==> src/rtl/sync_word_qualifier_if.sv <==
// rtl/sync_word_qualifier_if.sv - word input and show-ahead output handshake bundle
interface sync_word_qualifier_if #(
    parameter int M = 15
);
    logic [M-1:0] data_in;
    logic         strobe;
    logic [M-1:0] out_data;
    logic         out_valid;
    logic         out_ready;

    modport master (
        output data_in,
        output strobe,
        output out_ready,
        input  out_data,
        input  out_valid
    );

    modport slave (
        input  data_in,
        input  strobe,
        input  out_ready,
        output out_data,
        output out_valid
    );
endinterface

==> src/rtl/sync_word_qualifier.sv <==
// rtl/sync_word_qualifier.sv - stability qualifier for a synchronized word feeding a show-ahead FIFO
module sync_word_qualifier #(
    parameter int M       = 15,
    parameter int DEPTH   = 8,
    parameter int STABLE  = 3,
    parameter int TIMEOUT = 16
) (
    input  logic                     clk,
    input  logic                     rst,
    sync_word_qualifier_if.slave     bus,
    output logic [$clog2(DEPTH):0]   level,
    output logic                     overflow,
    output logic                     timeout_err
);
    localparam int AW = $clog2(DEPTH);
    localparam int LW = AW + 1;
    localparam int CW = $clog2(STABLE + 1);
    localparam int WW = $clog2(TIMEOUT + 1);

    localparam logic [CW-1:0] CNT_LAST  = CW'(STABLE - 1);
    localparam logic [WW-1:0] WAIT_LAST = WW'(TIMEOUT - 1);
    localparam logic [LW-1:0] FULL      = LW'(DEPTH);

    typedef enum logic {
        IDLE = 1'b0,
        QUAL = 1'b1
    } state_t;

    state_t          state, state_nxt;
    logic [M-1:0]    cand, cand_nxt;
    logic [CW-1:0]   cnt, cnt_nxt;
    logic [WW-1:0]   wait_cnt, wait_nxt;
    logic            push, abandon;

    logic [M-1:0]    mem [DEPTH];
    logic [AW-1:0]   wr_ptr, rd_ptr;
    logic            push_ok, pop, drop;

    always_ff @(posedge clk) begin
        if (rst) begin
            state    <= IDLE;
            cand     <= '0;
            cnt      <= '0;
            wait_cnt <= '0;
        end else begin
            state    <= state_nxt;
            cand     <= cand_nxt;
            cnt      <= cnt_nxt;
            wait_cnt <= wait_nxt;
        end
    end

    // QUAL rules are priority ordered: a completing push or a timeout swallows a same-cycle strobe.
    always_comb begin
        state_nxt = state;
        cand_nxt  = cand;
        cnt_nxt   = cnt;
        wait_nxt  = wait_cnt;
        push      = 1'b0;
        abandon   = 1'b0;
        case (state)
            IDLE: begin
                if (bus.strobe) begin
                    cand_nxt  = bus.data_in;
                    cnt_nxt   = CW'(1);
                    wait_nxt  = WW'(1);
                    state_nxt = QUAL;
                end
            end
            QUAL: begin
                if (bus.data_in == cand && cnt == CNT_LAST) begin
                    push      = 1'b1;
                    state_nxt = IDLE;
                end else if (wait_cnt == WAIT_LAST) begin
                    abandon   = 1'b1;
                    state_nxt = IDLE;
                end else if (bus.strobe) begin
                    cand_nxt = bus.data_in;
                    cnt_nxt  = CW'(1);
                    wait_nxt = WW'(1);
                end else if (bus.data_in == cand) begin
                    cnt_nxt  = cnt + CW'(1);
                    wait_nxt = wait_cnt + WW'(1);
                end else begin
                    cand_nxt = bus.data_in;
                    cnt_nxt  = CW'(1);
                    wait_nxt = wait_cnt + WW'(1);
                end
            end
            default: state_nxt = IDLE;
        endcase
    end

    // Fullness is judged before any same-cycle pop, so a full FIFO drops even while draining.
    assign drop    = push && (level == FULL);
    assign push_ok = push && (level != FULL);
    assign pop     = bus.out_valid && bus.out_ready;

    always_ff @(posedge clk) begin
        if (!rst && push_ok) begin
            mem[wr_ptr] <= cand;
        end
    end

    always_ff @(posedge clk) begin
        if (rst) begin
            wr_ptr      <= '0;
            rd_ptr      <= '0;
            level       <= '0;
            overflow    <= 1'b0;
            timeout_err <= 1'b0;
        end else begin
            if (push_ok) begin
                wr_ptr <= wr_ptr + AW'(1);
            end
            if (pop) begin
                rd_ptr <= rd_ptr + AW'(1);
            end
            case ({push_ok, pop})
                2'b10:   level <= level + LW'(1);
                2'b01:   level <= level - LW'(1);
                default: level <= level;
            endcase
            if (drop) begin
                overflow <= 1'b1;
            end
            if (abandon) begin
                timeout_err <= 1'b1;
            end
        end
    end

    assign bus.out_valid = (level != '0);
    assign bus.out_data  = bus.out_valid ? mem[rd_ptr] : '0;
endmodule

==> src/flat_wrapper.sv <==
// flat-port wrapper written by rule: the top's interface ports become plain ports
module sync_word_qualifier_flat 
#(
    parameter int M       = 15,
    parameter int DEPTH   = 8,
    parameter int STABLE  = 3,
    parameter int TIMEOUT = 16
)
  (clk, rst, level, overflow, timeout_err, bus_data_in, bus_strobe, bus_out_ready, bus_out_data, bus_out_valid);
  sync_word_qualifier_if #(.M(M)) bus_i ();
  input  logic clk;
  input  logic rst;
  output logic [$clog2(DEPTH):0] level;
  output logic overflow;
  output logic timeout_err;
  input wire logic [$bits(bus_i.data_in)-1:0] bus_data_in;
  input wire logic [$bits(bus_i.strobe)-1:0] bus_strobe;
  input wire logic [$bits(bus_i.out_ready)-1:0] bus_out_ready;
  output wire logic [$bits(bus_i.out_data)-1:0] bus_out_data;
  output wire logic [$bits(bus_i.out_valid)-1:0] bus_out_valid;
  assign bus_i.data_in = bus_data_in;
  assign bus_i.strobe = bus_strobe;
  assign bus_i.out_ready = bus_out_ready;
  assign bus_out_data = bus_i.out_data;
  assign bus_out_valid = bus_i.out_valid;
  sync_word_qualifier #(.M(M), .DEPTH(DEPTH), .STABLE(STABLE), .TIMEOUT(TIMEOUT)) u_core (.clk(clk), .rst(rst), .bus(bus_i), .level(level), .overflow(overflow), .timeout_err(timeout_err));
endmodule
==> config.mk <==
export PLATFORM = asap7
export DESIGN_NAME = sync_word_qualifier_flat
export DESIGN_NICKNAME = d
export VERILOG_FILES = /design/src/rtl/sync_word_qualifier_if.sv /design/src/rtl/sync_word_qualifier.sv /design/src/flat_wrapper.sv
export SDC_FILE = /design/constraint.sdc
export NUM_CORES = 1
export LEC_CHECK = 0
export ABC_AREA = 1
export BUFFER_PORTS_ARGS = -buffer_cell BUFx4_ASAP7_75t_R
export CORE_AREA = 1 1 18.2 18.4
export CORNER = TC
export DETAILED_ROUTE_END_ITERATION = 10
export DIE_AREA = 0 0 19.2 19.4
export GPL_ROUTABILITY_DRIVEN = 0
export GPL_TIMING_DRIVEN = 0
export PLACE_DENSITY = 0.64
export SLEW_MARGIN = 20
export SYNTH_ARGS = -nofsm -noshare
export SYNTH_HDL_FRONTEND = slang
export SYNTH_SLANG_ARGS = --single-unit
==> constraint.sdc <==
# times in ps, capacitances in fF
create_clock -name clk -period 520 [get_ports clk]
set_input_delay 52 -clock clk [delete_from_list [all_inputs] [get_ports clk]]
set_output_delay 52 -clock clk [all_outputs]
set_load 1 [all_outputs]
# Yosys cells after proc, flatten, opt, wreduce, memory -nomap -nowiden
# Memory sizes are Yosys's and may differ from the RTL's. A register that Yosys moved wholly into a read port is not among the register bits.
# Cells that the tools add are included.
# word_totals
rom_bits	0
output_inout_bits	22
ff_bits	35
latchBits	0
mem_bits_rw	120
word_cells	70
input_bits	19
memories	1
# op_classes
eq_ne	11
order_cmp	0
mul	0
div	0
n_mux	32
shifts	0
reduce_logical	10
bitwise	1
addsub	6
# memory_table
memory	words	width	read_ports	rd_ports_with_merged_regs	write_ports	line	text
u_core.mem	8	15	1	1	1	sync_word_qualifier.sv:35	logic [M-1:0] mem [DEPTH];
# op_table
op	count
$mux 15	6
$pmux 15 s2	1
$mux 5	4
$eq 15x15->1	1
$mux 1	10
$mux 2	5
$pmux 5 s2	1
$pmux 4 s2	1
$add 3x1->3 const B	2
$mux 3	2
$ne 2x2->1 const B	3
$add 5x1->5 const B	1
$eq 5x4->1 const B	1
$logic_and 1x1->1	5
$add 4x1->4 const B	1
$eq 2x2->1 const B	2
$eq 4x4->1 const B	1
$ne 4x4->1 const B	1
$pmux 2 s2	1
$reduce_and 4->1	1
$reduce_bool 4->1	1
$sub 4x1->4 const B	1
$ne 3x3->1 const B	1
$reduce_and 3->1	1
other kinds (6)	6

# Depth between registers and ports, before layout
# Gate-level depths: netlist of run 1.
# logic_depth
ltp_word	8
mapped_depth	14
depth_no_buf	13

# Least setup slack after synthesis of run 1
# Ideal clock, no wire load.
# synth_path
path_type	register to register
start	register u_core.level[0]
end	register u_core.level[2]
path_buffers	0
required_ps	499.1
path_stages_with_launch	13
synth_period_minus_slack_ps	388.2
t_arrival_ps	367.3
setup_time_ps	20.9
path_slack_ps	131.8
cell_sequence	DFFHQNx1 INVx2 OR3x2 NOR2x2 NOR2x1 INVx1 NOR2x1 FAx1 AND2x2 INVx1 OAI21x1 AOI21x1 NOR3x1
# synth_between
elab_chain_cells	4
word_cells_on_any_way	10
cone_classes	add/sub (2); eq/ne (3); mux (1); reduce/logical (4)
# synth_rtl
item	line	text
start: declaration	sync_word_qualifier.sv:11	output logic [$clog2(DEPTH):0] level,
start signal: assignment	sync_word_qualifier.sv:120	2'b10: level <= level + LW'(1);
start signal: assignment	sync_word_qualifier.sv:121	2'b01: level <= level - LW'(1);
start signal: assignment	sync_word_qualifier.sv:122	default: level <= level;
$ne 4x4->1 / $reduce_bool 4->1 (equally long branches)	sync_word_qualifier.sv:96, sync_word_qualifier.sv:133	
$logic_and 1x1->1 (on tied branches)	sync_word_qualifier.sv:96, sync_word_qualifier.sv:97	
$eq 2x1->1 / $eq 2x2->1 (equally long branches)	sync_word_qualifier.sv:119	case ({push_ok, pop})
$pmux 4 s2 / $reduce_bool 2->1 (equally long branches)	-	
# Parallel ways exist; a longest one is shown, timed or not.
# A chain may end at the register's enable or synchronous reset.

==> metrics.md, run 1 <==
| Metric | Value |
|---|---|
| Leak | `153 nW` |
| MaxCap Viol Count | `0` |
| Run status | `finished clean` |
| Worst EP required | `468 ps` |
| Synth warn | `1` |
| Worst-skew pair later-pin latency | `88 ps` |
| Fraction of layout cells with a size suffix above 1 | `25.3%` |
| Core Box Area | `297 µm²` |
| Tot GR Track Use | `10.1%` |
| Tmin final | `424 ps` |
| Inserted Diodes | `0` |
| Upper clock frequency limit | `2360 MHz` |
| CP Data Arrival Time | `372 ps` |
| First-pass GRT wire length | `4690 µm` |
| Crit path max fanout | `10` |
| DR WL/cell | `2.29 µm` |
| Yosys cell types | `29` |
| R2R Setup Slk | `99 ps` |
| Combinational share of power | `20.5%` |
| Max-slew violation count | `0` |
| Final count of negative-setup-slack endpoints | `0` |
| Switching share of power | `30.6%` |
| P_sw | `0.286 mW` |
| Synthesized area | `139 µm²` |
| Placed cell count | `1,272` |
| Initial Util | `47.0%` |
| Clk_skew | `6.94 ps` |
| Slowest Stage Delay on Critical Path | `50 ps` |
| Yosys top cell area share | `33.1%` |
| Final hold violation count | `0` |
| Top cell by count, worst path | `AO21x1` |
| Largest net degree at the start of global routing | `18` |
| RSZ-0062 raised after global routing | `false` |
| Vias/cell | `7.05` |
| Fillers | `1,583` |
| Routed vias | `9,303` |
| Vias in the first global route | `8,672` |
| CTS tree | `done` |
| Clk pwr share | `39.8%` |
| Flops & latches, synth | `158` |
| Sequential share of power | `39.8%` |
| DR DRC count | `0` |
| Clock root buffer | `BUFx4` |
| I/O pin count | `41` |
| Clock Path Buffers | `2` |
| CP Capture Type | `output port` |
| Top FF cell, synth | `DFFHQNx1` |
| Most common cell in the netlist | `AO21x1` |
| Mapped Cells | `1,105` |
| Setup TNS | `0 ps` |
| Synth area leaders | `DFFHQNx1 (33%), AO21x1 (14%), OAI21x1 (8.2%), NAND2x1 (5.9%), NAND3x1 (5.8%)` |
| Ys async rst share | `0%` |
| Mean Syn Cell Area | `0.126 µm²` |
| Detailed-placement wirelength estimate | `2280 µm` |
| Seq/Total Area, Yosys | `33.1%` |
| Die area | `372 µm²` |
| # rows | `64` |
| Initial DRT Pass Iterations | `4` |
| H-tree Lvls | `4` |
| Synth top cells by count | `AO21x1 (220), DFFHQNx1 (158), INVx1 (108)` |
| Clock sink total | `158` |
| Clock transition at the registers of the reported paths | `20 ps` |
| HP Class | `primary input to flop` |
| Crit path cell chain | `BUFx2 -> INVx1 -> BUFx2 -> AO21x1 -> AO21x1 -> AO21x1 -> AOI21x1 -> BUFx4` |
| Max_slew headroom | `67.1%` |
| Footprint of the multi-input gates | `79.7 µm²` |
| Actual slew at the worst max-slew pin | `105 ps` |
| CP max-delay cell | `DFFHQNx1` |
| Internal Power | `0.647 mW` |
| PortBufs | `39` |
| Die width | `19.2 µm` |
| Post-CTS sizing | `0` |
| Register Area | `46.1 µm²` |
| Crit Path Category | `flop to output port` |
| Detailed Route WL | `3020 µm` |
| Period utilisation layout | `81.6%` |
| Post-route ant nets | `0` |
| Pwr Density | `6020 nW/µm²` |
| Post-synth top area cell | `DFFHQNx1` |
| Nets | `1,198` |
| Layout Cells excl Fill | `1,319` |
| Peak VDD IR | `0.00247 V` |
| CTS Buf Count | `17` |
| Die height | `19.4 µm` |
| Global route overflow | `0` |
| Syn Nets | `1,125` |
| Startpoint Class | `flop` |
| 1st-iter DRT viols | `151` |
| Area grow syn2layout | `11.2%` |
per-stage QoR:
step                worst slack, ps  cell area (µm²)  util [%]  power, mW  hold slack, ps
finish                         95.8              155      52.2      0.932            13.0
global route                   74.4              155      52.2      0.955            9.97
CTS                            93.5              155      52.2      0.937            11.2
detailed placement             98.7              147      49.6      0.575            53.3
global placement                101              147      49.6      0.574            52.6
floorplan                       132              139         -      0.523            51.4
registers in the layout, summed over array words and instances (netlist names), named ones only:
register            count
u_core.wait_cnt         5
u_core.timeout_err      1
u_core.overflow         1
u_core.cand            15
u_core.mem            120
u_core.state            1
u_core.wr_ptr           3
u_core.cnt              2
u_core.level            4
u_core.rd_ptr           3
routing by layer:
layer / up-vias / GRT usage [%] / routed length [µm]
M1: 3747 / - / -
M6: 0 / 0 / 0
M2: 5145 / 23.9 / 1250
M4: 43 / 2.24 / 207
M5: 0 / 1.37 / 30
M3: 368 / 21.1 / 1530
M7: - / 0 / 0
cells in the final DEF (no fill, tap or decap), types with 25 or more instances in the layout:
master	n
INVx1	108
AO21x1	220
OAI21x1	98
BUFx3	29
NOR2x1	58
DFFHQNx1	158
AOI21x1	25
OR3x1	63
BUFx2	57
NAND3x1	50
NAND2x1	94
NAND2x2	49
AND2x2	26
BUFx4	40
final timing paths:
| kind | from | depth (start not counted) | endpoint |
|---|---|---|---|
| setup reg to reg | u_core.level[0]$_SDFFE_PP0P_ | 12 | u_core.level[2]$_SDFFE_PP0P_ |
| hold reg to reg | u_core.wait_cnt[2]$_SDFFE_PP0P_ | 1 | u_core.wait_cnt[2]$_SDFFE_PP0P_ |
| setup / recovery | flop | 8 | bus_out_data[4] |
| hold / removal | bus_data_in[3] | 4 | u_core.cand[3]$_SDFFE_PP0P_ |
power groups by stage:
stage	Sequential, mW	Clock (mW)	Combinational [mW]
after global placement	0.384	0	0.190
final	0.371	0.371	0.191
after detailed placement	0.384	0	0.190
after floorplan	0.384	0	0.139
after CTS	0.371	0.373	0.192
after global routing	0.370	0.384	0.201
worst max-delay path, delay by kind of cell, from the launching register on:
kind            cells  cell delay, ps
compound gates      4              98
buf+inv             4             134
flops               1              50
area by class of cell:
cell class,instances,area share (%)
multi-input combinational,745,51.4
sequential,158,29.7
buffer,89,5.52
timing repair buffer,54,3.28
inverter,113,3.24
clock buffer,20,2.81
tap,128,2.41
clock inverter,12,1.55
what timing repair did:
| action | CTS | global route |
|---|---|---|
| hold endpoints to repair | 15 | 0 |
| hold buffers | 15 | 0 |
| setup buffers | 0 | 0 |
cells by family after synthesis:
logic type	after synthesis	share of synthesized area, %
adders and majority gates	1	0.147
AOI/OAI and AO/OA	346	24.4
buffers and inverters	202	9.73
and+or+nand+nor	369	29.3
DFF	158	33.1
xor gates and xnor gates	29	3.34
No activity file was read; power rests on OpenSTA's default activity.
==> run 2: changes to the inputs <==
--- a/config.mk
+++ b/config.mk
@@ -5,15 +5,15 @@
 export SDC_FILE = /design/constraint.sdc
 export NUM_CORES = 1
 export LEC_CHECK = 0
-export ABC_AREA = 1
+export ABC_AREA = 0
 export BUFFER_PORTS_ARGS = -buffer_cell BUFx4_ASAP7_75t_R
-export CORE_AREA = 1 1 18.2 18.4
+export CORE_AREA = 1 1 16.8 17
 export CORNER = TC
 export DETAILED_ROUTE_END_ITERATION = 10
-export DIE_AREA = 0 0 19.2 19.4
+export DIE_AREA = 0 0 17.8 18
 export GPL_ROUTABILITY_DRIVEN = 0
 export GPL_TIMING_DRIVEN = 0
-export PLACE_DENSITY = 0.64
+export PLACE_DENSITY = 0.65
 export SLEW_MARGIN = 20
 export SYNTH_ARGS = -nofsm -noshare
 export SYNTH_HDL_FRONTEND = slang
==> constraint.sdc (replaced) <==
# times in ps, capacitances in fF
create_clock -name clk -period 400 [get_ports clk]
set_input_delay 40 -clock clk [delete_from_list [all_inputs] [get_ports clk]]
set_output_delay 40 -clock clk [all_outputs]
set_load 1 [all_outputs]
==> metrics.md, run 2 <==
| Metric | Value |
|---|---|
| Routed vias | `7,783` |
| RSZ-0062 raised after global routing | `false` |
| Final instance area | `136 µm²` |
| Tot GR Track Use | `9.40%` |
| HP Class | `primary input to flop` |
| I/O pin count | `41` |
| PortBufs | `39` |
| Core Box Area | `247 µm²` |
| Final Util | `54.9%` |
| Largest Register | `u_core.mem` |
| Max-slew violation count | `0` |
| Mean Syn Cell Area | `0.133 µm²` |
| Max_slew headroom | `76.3%` |
| Nets | `997` |
| Initial Util | `47.9%` |
| Crit Path Category | `flop to flop` |
| Detailed Route WL | `2430 µm` |
| HP Start | `bus_strobe` |
| Placed cell count | `1,041` |
| Tmin final | `387 ps` |
| Hold Path Sink | `u_core.wait_cnt[0]$_SDFFE_PP0P_` |
| Detailed-placement wirelength estimate | `1730 µm` |
| Startpoint Class | `flop` |
| Actual slew at the worst max-slew pin | `75.9 ps` |
| Final count of negative-setup-slack endpoints | `0` |
| Yosys cell types | `32` |
| CTS Buf Count | `17` |
| Post-synth top area cell | `DFFHQNx1` |
| Most frequent cells in the layout | `DFFHQNx1 (158), AOI21x1 (125), AND2x2 (88)` |
| Reg-to-Reg Start | `u_core.cand[7]$_SDFFE_PP0P_` |
| Worst hold path depth | `3` |
| Crit path max fanout | `10` |
| Mapped Cells | `886` |
| Footprint of the multi-input gates | `60.7 µm²` |
| Largest registers | `u_core.mem x120, u_core.cand x15, u_core.wait_cnt x5` |
| Pwr Density | `10,000 nW/µm²` |
| Placed Area | `126 µm²` |
| Setup slack after layout | `13.2 ps` |
| Synth area leaders | `DFFHQNx1 (39%), AOI21x1 (12%), OA211x2 (7.9%), AND2x2 (6.5%), NAND2x1 (6.5%)` |
| 1st-iter DRT viols | `188` |
| Die height | `18 µm` |
| Final Power | `1.36 mW` |
| CTS tree | `done` |
| Cells on worst reg2reg path | `8` |
| Global route overflow | `0` |
| Clock sink total | `158` |
| Final hold violation count | `0` |
| Post-route ant nets | `0` |
| Area grow syn2layout | `14.6%` |
| Register Area | `46.1 µm²` |
| Top FF cell, synth | `DFFHQNx1` |
| Worst-skew pair later-pin latency | `86 ps` |
| DR WL/cell | `2.20 µm` |
| CP Capture Type | `flop` |
| Setup TNS | `0 ps` |
| Initial DRT Pass Iterations | `3` |
| Syn Nets | `906` |
| Vias in the first global route | `7,196` |
| Most common cell in the netlist | `DFFHQNx1` |
| Clock transition at the registers of the reported paths | `19 ps` |
| Largest net degree at the start of global routing | `18` |
| Worst EP required | `472 ps` |
| Synth warn | `1` |
| Seq/Total Area, Yosys | `39.0%` |
| Period utilisation layout | `96.7%` |
| Yosys top cell area share | `39.0%` |
| Clock Path Buffers | `2` |
| MaxCap Viol Count | `0` |
| Inserted Diodes | `0` |
| Die area | `320 µm²` |
| Hold_ws | `5.62 ps` |
| Number of flip-flops in the largest register | `120` |
| Upper clock frequency limit | `2590 MHz` |
| Ys async rst share | `0%` |
| H-tree Lvls | `4` |
| DR DRC count | `0` |
| Run status | `finished clean` |
| Clock root buffer | `BUFx4` |
| Flops & latches, synth | `158` |
| Leak | `149 nW` |
| Worst flop-to-flop path endpoint | `u_core.mem[5][6]$_DFFE_PP_` |
| Peak VDD IR | `0.00664 V` |
| Vias/cell | `7.04` |
| Clk_skew | `6.07 ps` |
| First-pass GRT wire length | `3770 µm` |
| CP Data Arrival Time | `459 ps` |
| Commonest non-fill, non-tap cell in the layout | `DFFHQNx1` |
| Synthesized area | `118 µm²` |
| Layout Cells excl Fill | `1,106` |
| R2R Setup Slk | `13 ps` |
| Fraction of layout cells with a size suffix above 1 | `42.1%` |
| # rows | `58` |
| Fillers | `1,298` |
| Die width | `17.8 µm` |
| Synth top cells by count | `DFFHQNx1 (158), AOI21x1 (125), AND2x2 (88), NAND2x1 (88), INVx1 (83)` |
| Pre-CTS WS | `-11.0 ps` |
run 2: cell types whose count changed after synthesis, sizes merged, moves of 55 or more:
cell	change
AND2	+102
AO21	-212
AOI21	+100
NAND2	-55
OA211	+80
OAI21	-95
run 2: final cells by class:
type                            instances  share of cell area [%]
Buffer                                 74                    6.08
Clock buffer                           18                    2.81
Clock inverter                         14                    2.21
Inverter                               83                    2.68
Multi-Input combinational cell        570                    44.8
Sequential cell                       158                    34.0
Tap cell                              116                    2.50
Timing Repair Buffer                   73                    4.93
run 2: critical path, cell delays in order, from the launching register on:
cell	delay, ps
DFFHQNx1	55
BUFx6f	28
XNOR2x2	40
OR4x1	38
OR4x2	53
OR5x1	77
BUFx3	40
AND2x2	25
AOI21x1	11
run 2: logic make-up after synthesis:
logic type | Yosys count | synth area share, %
buffers and inverters | 158 | 9.73
and+or+nand+nor | 328 | 26.9
AOI/OAI and AO/OA | 224 | 21.9
adders and majority gates | 1 | 0.173
DFF | 158 | 39.0
xor gates and xnor gates | 17 | 2.33
run 2: metal layers:
metal	vias to the layer above	part of all wire (%)	track usage (%)	routed length (µm)
M1	3132	-	-	-
M2	4351	42	21.8	1020
M3	260	51	19.6	1230
M4	40	5.5	2.20	134
M5	0	1.7	2.01	42
M6	0	0	0	0
M7	-	0	0	0
run 2: power by group:
group | switching (mW) | internal, mW
sequential | 0.0107 | 0.485
combinational | 0.206 | 0.206
clock | 0.224 | 0.227
run 2: worst max path at each step:
| stage | slack, ps | end | start | depth (start not counted) |
|---|---|---|---|---|
| after floorplan | 13 | u_core.level[2]$_SDFFE_PP0P_ | u_core.cand[6]$_SDFFE_PP0P_ | 12 |
| after global placement | -12 | u_core.level[2]$_SDFFE_PP0P_ | u_core.cand[11]$_SDFFE_PP0P_ | 12 |
| after detailed placement | -11 | u_core.level[2]$_SDFFE_PP0P_ | u_core.cand[11]$_SDFFE_PP0P_ | 12 |
| after CTS | 0.7 | u_core.level[2]$_SDFFE_PP0P_ | u_core.cand[2]$_SDFFE_PP0P_ | 12 |
| after global routing | 0.8 | bus_out_data[4] | flop | 7 |
| final | 13 | u_core.mem[5][6]$_DFFE_PP_ | u_core.cand[7]$_SDFFE_PP0P_ | 8 |
run 2: what timing repair did:
item	CTS	global route
setup endpoints to repair	16	16
pin swaps	2	3
hold buffers	19	0
hold endpoints to repair	19	0
setup buffers	10	5
gates resized for setup	22	7
==> run 3: changes to the inputs <==
==> constraint.sdc (replaced) <==
# times in ps, capacitances in fF
create_clock -name clk -period 400 [get_ports clk]
set_input_delay 40 -clock clk [delete_from_list [all_inputs] [get_ports clk]]
set_output_delay 40 -clock clk [all_outputs]
set_load 0.5 [all_outputs]
==> metrics.md, run 3 (same netlist as run 2, synthesis figures left out) <==
| Metric | Value |
|---|---|
| Final hold violation count | `0` |
| Crit Path Category | `flop to flop` |
| Placed Area | `126 µm²` |
| Cells on worst reg2reg path | `12` |
| Slowest Stage Delay on Critical Path | `55 ps` |
| Upper clock frequency limit | `2570 MHz` |
| Most frequent cells in the layout | `DFFHQNx1 (158), AOI21x1 (125), AND2x2 (88)` |
| Clock Path Buffers | `2` |
| Footprint of the multi-input gates | `60.7 µm²` |
| Tot GR Track Use | `9.40%` |
| I/O pin count | `41` |
| Vias in the first global route | `7,196` |
| Hold Path Sink | `u_core.wait_cnt[0]$_SDFFE_PP0P_` |
| # rows | `58` |
| Largest net degree at the start of global routing | `18` |
| CP Capture Type | `flop` |
| CP Data Arrival Time | `460 ps` |
| Post-route ant nets | `0` |
| PortBufs | `39` |
| Actual slew at the worst max-slew pin | `74.8 ps` |
| CTS tree | `done` |
| CTS Buf Count | `17` |
| Clock sink total | `158` |
| Clk_skew | `5.89 ps` |
| Worst flop-to-flop path endpoint | `u_core.level[2]$_SDFFE_PP0P_` |
| Leak | `149 nW` |
| Clock transition at the registers of the reported paths | `19 ps` |
| RSZ-0062 raised after global routing | `false` |
| H-tree Lvls | `4` |
| Run status | `finished clean` |
| DR WL/cell | `2.20 µm` |
| Reg-to-Reg Start | `u_core.cand[7]$_SDFFE_PP0P_` |
| Vias/cell | `7.06` |
| Peak VDD IR | `0.00632 V` |
| Fillers | `1,297` |
| HP Start | `bus_strobe` |
| Worst hold path depth | `3` |
| DR DRC count | `0` |
| Layout Cells excl Fill | `1,107` |
| Top cell by count, worst path | `BUFx6f` |
| HP Class | `primary input to flop` |
| Largest Register | `u_core.mem` |
| Max-slew violation count | `0` |
| Final instance area | `136 µm²` |
| Period utilisation layout | `97.2%` |
| Initial DRT Pass Iterations | `4` |
| M4 wire length | `129 µm` |
| Placed cell count | `1,041` |
| Crit path max fanout | `10` |
| MaxCap Viol Count | `0` |
| Detailed-placement wirelength estimate | `1730 µm` |
| First-pass GRT wire length | `3770 µm` |
| Crit path cell chain | `BUFx6f -> XNOR2x2 -> OR3x1 -> OR4x1 -> BUFx6f -> OA21x2 -> BUFx3 -> FAx1 -> AND3x1 -> OAI21x1 -> NAND2x1 -> AO21x1` |
| Final count of negative-setup-slack endpoints | `0` |
| Nets | `998` |
| Clock root buffer | `BUFx4` |
| Routed vias | `7,815` |
| R2R Setup Slk | `11 ps` |
| Routed M2 length | `1030 µm` |
| Area grow syn2layout | `14.7%` |
| Initial Util | `47.9%` |
| Die area | `320 µm²` |
| Detailed Route WL | `2430 µm` |
| Register Area | `46.1 µm²` |
| Worst EP required | `471 ps` |
| Pwr Density | `9950 nW/µm²` |
| Worst-skew pair later-pin latency | `86 ps` |
| Number of flip-flops in the largest register | `120` |
| Startpoint Class | `flop` |
| Global route overflow | `0` |
| Hold_ws | `5.39 ps` |
| Die height | `18 µm` |
| Core Box Area | `247 µm²` |
| 1st-iter DRT viols | `168` |
| Worst path bufs/invs | `3` |
| Commonest non-fill, non-tap cell in the layout | `DFFHQNx1` |
| Family with the most delay on the worst path | `simple AND/OR/NAND/NOR gates` |
| Max_slew headroom | `76.6%` |
| CP max-delay cell | `DFFHQNx1` |
| Inserted Diodes | `0` |
| Tmin final | `389 ps` |
| Die width | `17.8 µm` |
| Final Power | `1.35 mW` |
| Routed wl M3 | `1230 µm` |
| Largest registers | `u_core.mem x120, u_core.cand x15, u_core.wait_cnt x5` |
| Fraction of layout cells with a size suffix above 1 | `42.2%` |
-- run 3: report_power, final --
| part | total [mW] | switching (mW) | internal (mW) |
|---|---|---|---|
| Clock | 0.451 | 0.224 | 0.227 |
| Combinational | 0.403 | 0.196 | 0.207 |
| Sequential | 0.495 | 0.0107 | 0.485 |
| Total | 1.35 | 0.431 | 0.918 |
-- run 3: worst reg2reg max path, delay by kind of cell, from the launching register on --
| kind | cells | stage delay, ps |
|---|---|---|
| buf+inv | 3 | 73 |
| xor+xnor | 1 | 41 |
| flops | 1 | 55 |
| simple gates | 4 | 120 |
| fa+ha+maj | 1 | 26 |
| compound gates | 3 | 60 |
-- run 3: area by class of cell --
type	count	area share, %
plain buffers	75	6.12
clock inverters	14	2.20
well taps	116	2.49
inverters	83	2.68
clock buffers	18	2.81
multi-input cells	570	44.8
flip-flops and latches	158	34.0
repair buffers	73	4.93
-- run 3: through the flow --
step / TNS, ps / utilization [%] / worst slack (ps)
finish: 0 / 54.9 / 11.0
detailed placement: -11.0 / 50.9 / -11.0
floorplan: 0 / - / 13.3
global route: 0 / 54.9 / 0.539
CTS: 0 / 54.7 / 0.685
global placement: -11.9 / 50.9 / -11.9
-- run 3: routing by layer --
| metal | up-vias | global-route usage (%) | part of all wire, % |
|---|---|---|---|
| M7 | - | 0 | 0 |
| M1 | 3133 | - | - |
| M2 | 4391 | 21.8 | 42 |
| M3 | 252 | 19.6 | 51 |
| M6 | 0 | 0 | 0 |
| M5 | 0 | 2.01 | 1.7 |
| M4 | 39 | 2.20 | 5.3 |
-- run 3: how the worst max path moves through the flow --
stage | from | cells after the start | slack (ps) | end
finish | u_core.cand[7]$_SDFFE_PP0P_ | 12 | 11 | u_core.level[2]$_SDFFE_PP0P_
global route | flop | 7 | 0.5 | bus_out_data[3]
CTS | u_core.cand[2]$_SDFFE_PP0P_ | 12 | 0.7 | u_core.level[2]$_SDFFE_PP0P_
detailed placement | u_core.cand[11]$_SDFFE_PP0P_ | 12 | -11 | u_core.level[2]$_SDFFE_PP0P_
global placement | u_core.cand[11]$_SDFFE_PP0P_ | 12 | -12 | u_core.level[2]$_SDFFE_PP0P_
floorplan | u_core.cand[6]$_SDFFE_PP0P_ | 12 | 13 | u_core.level[2]$_SDFFE_PP0P_
-- run 3: timing repair --
action | in CTS | in global routing
endpoints found under the hold margin | 19 | 0
hold buffers | 19 | 0
resized for setup | 22 | 7
gates cloned | 0 | 0
pin swaps | 2 | 3
setup endpoints to repair | 16 | 16
setup buffers | 10 | 5
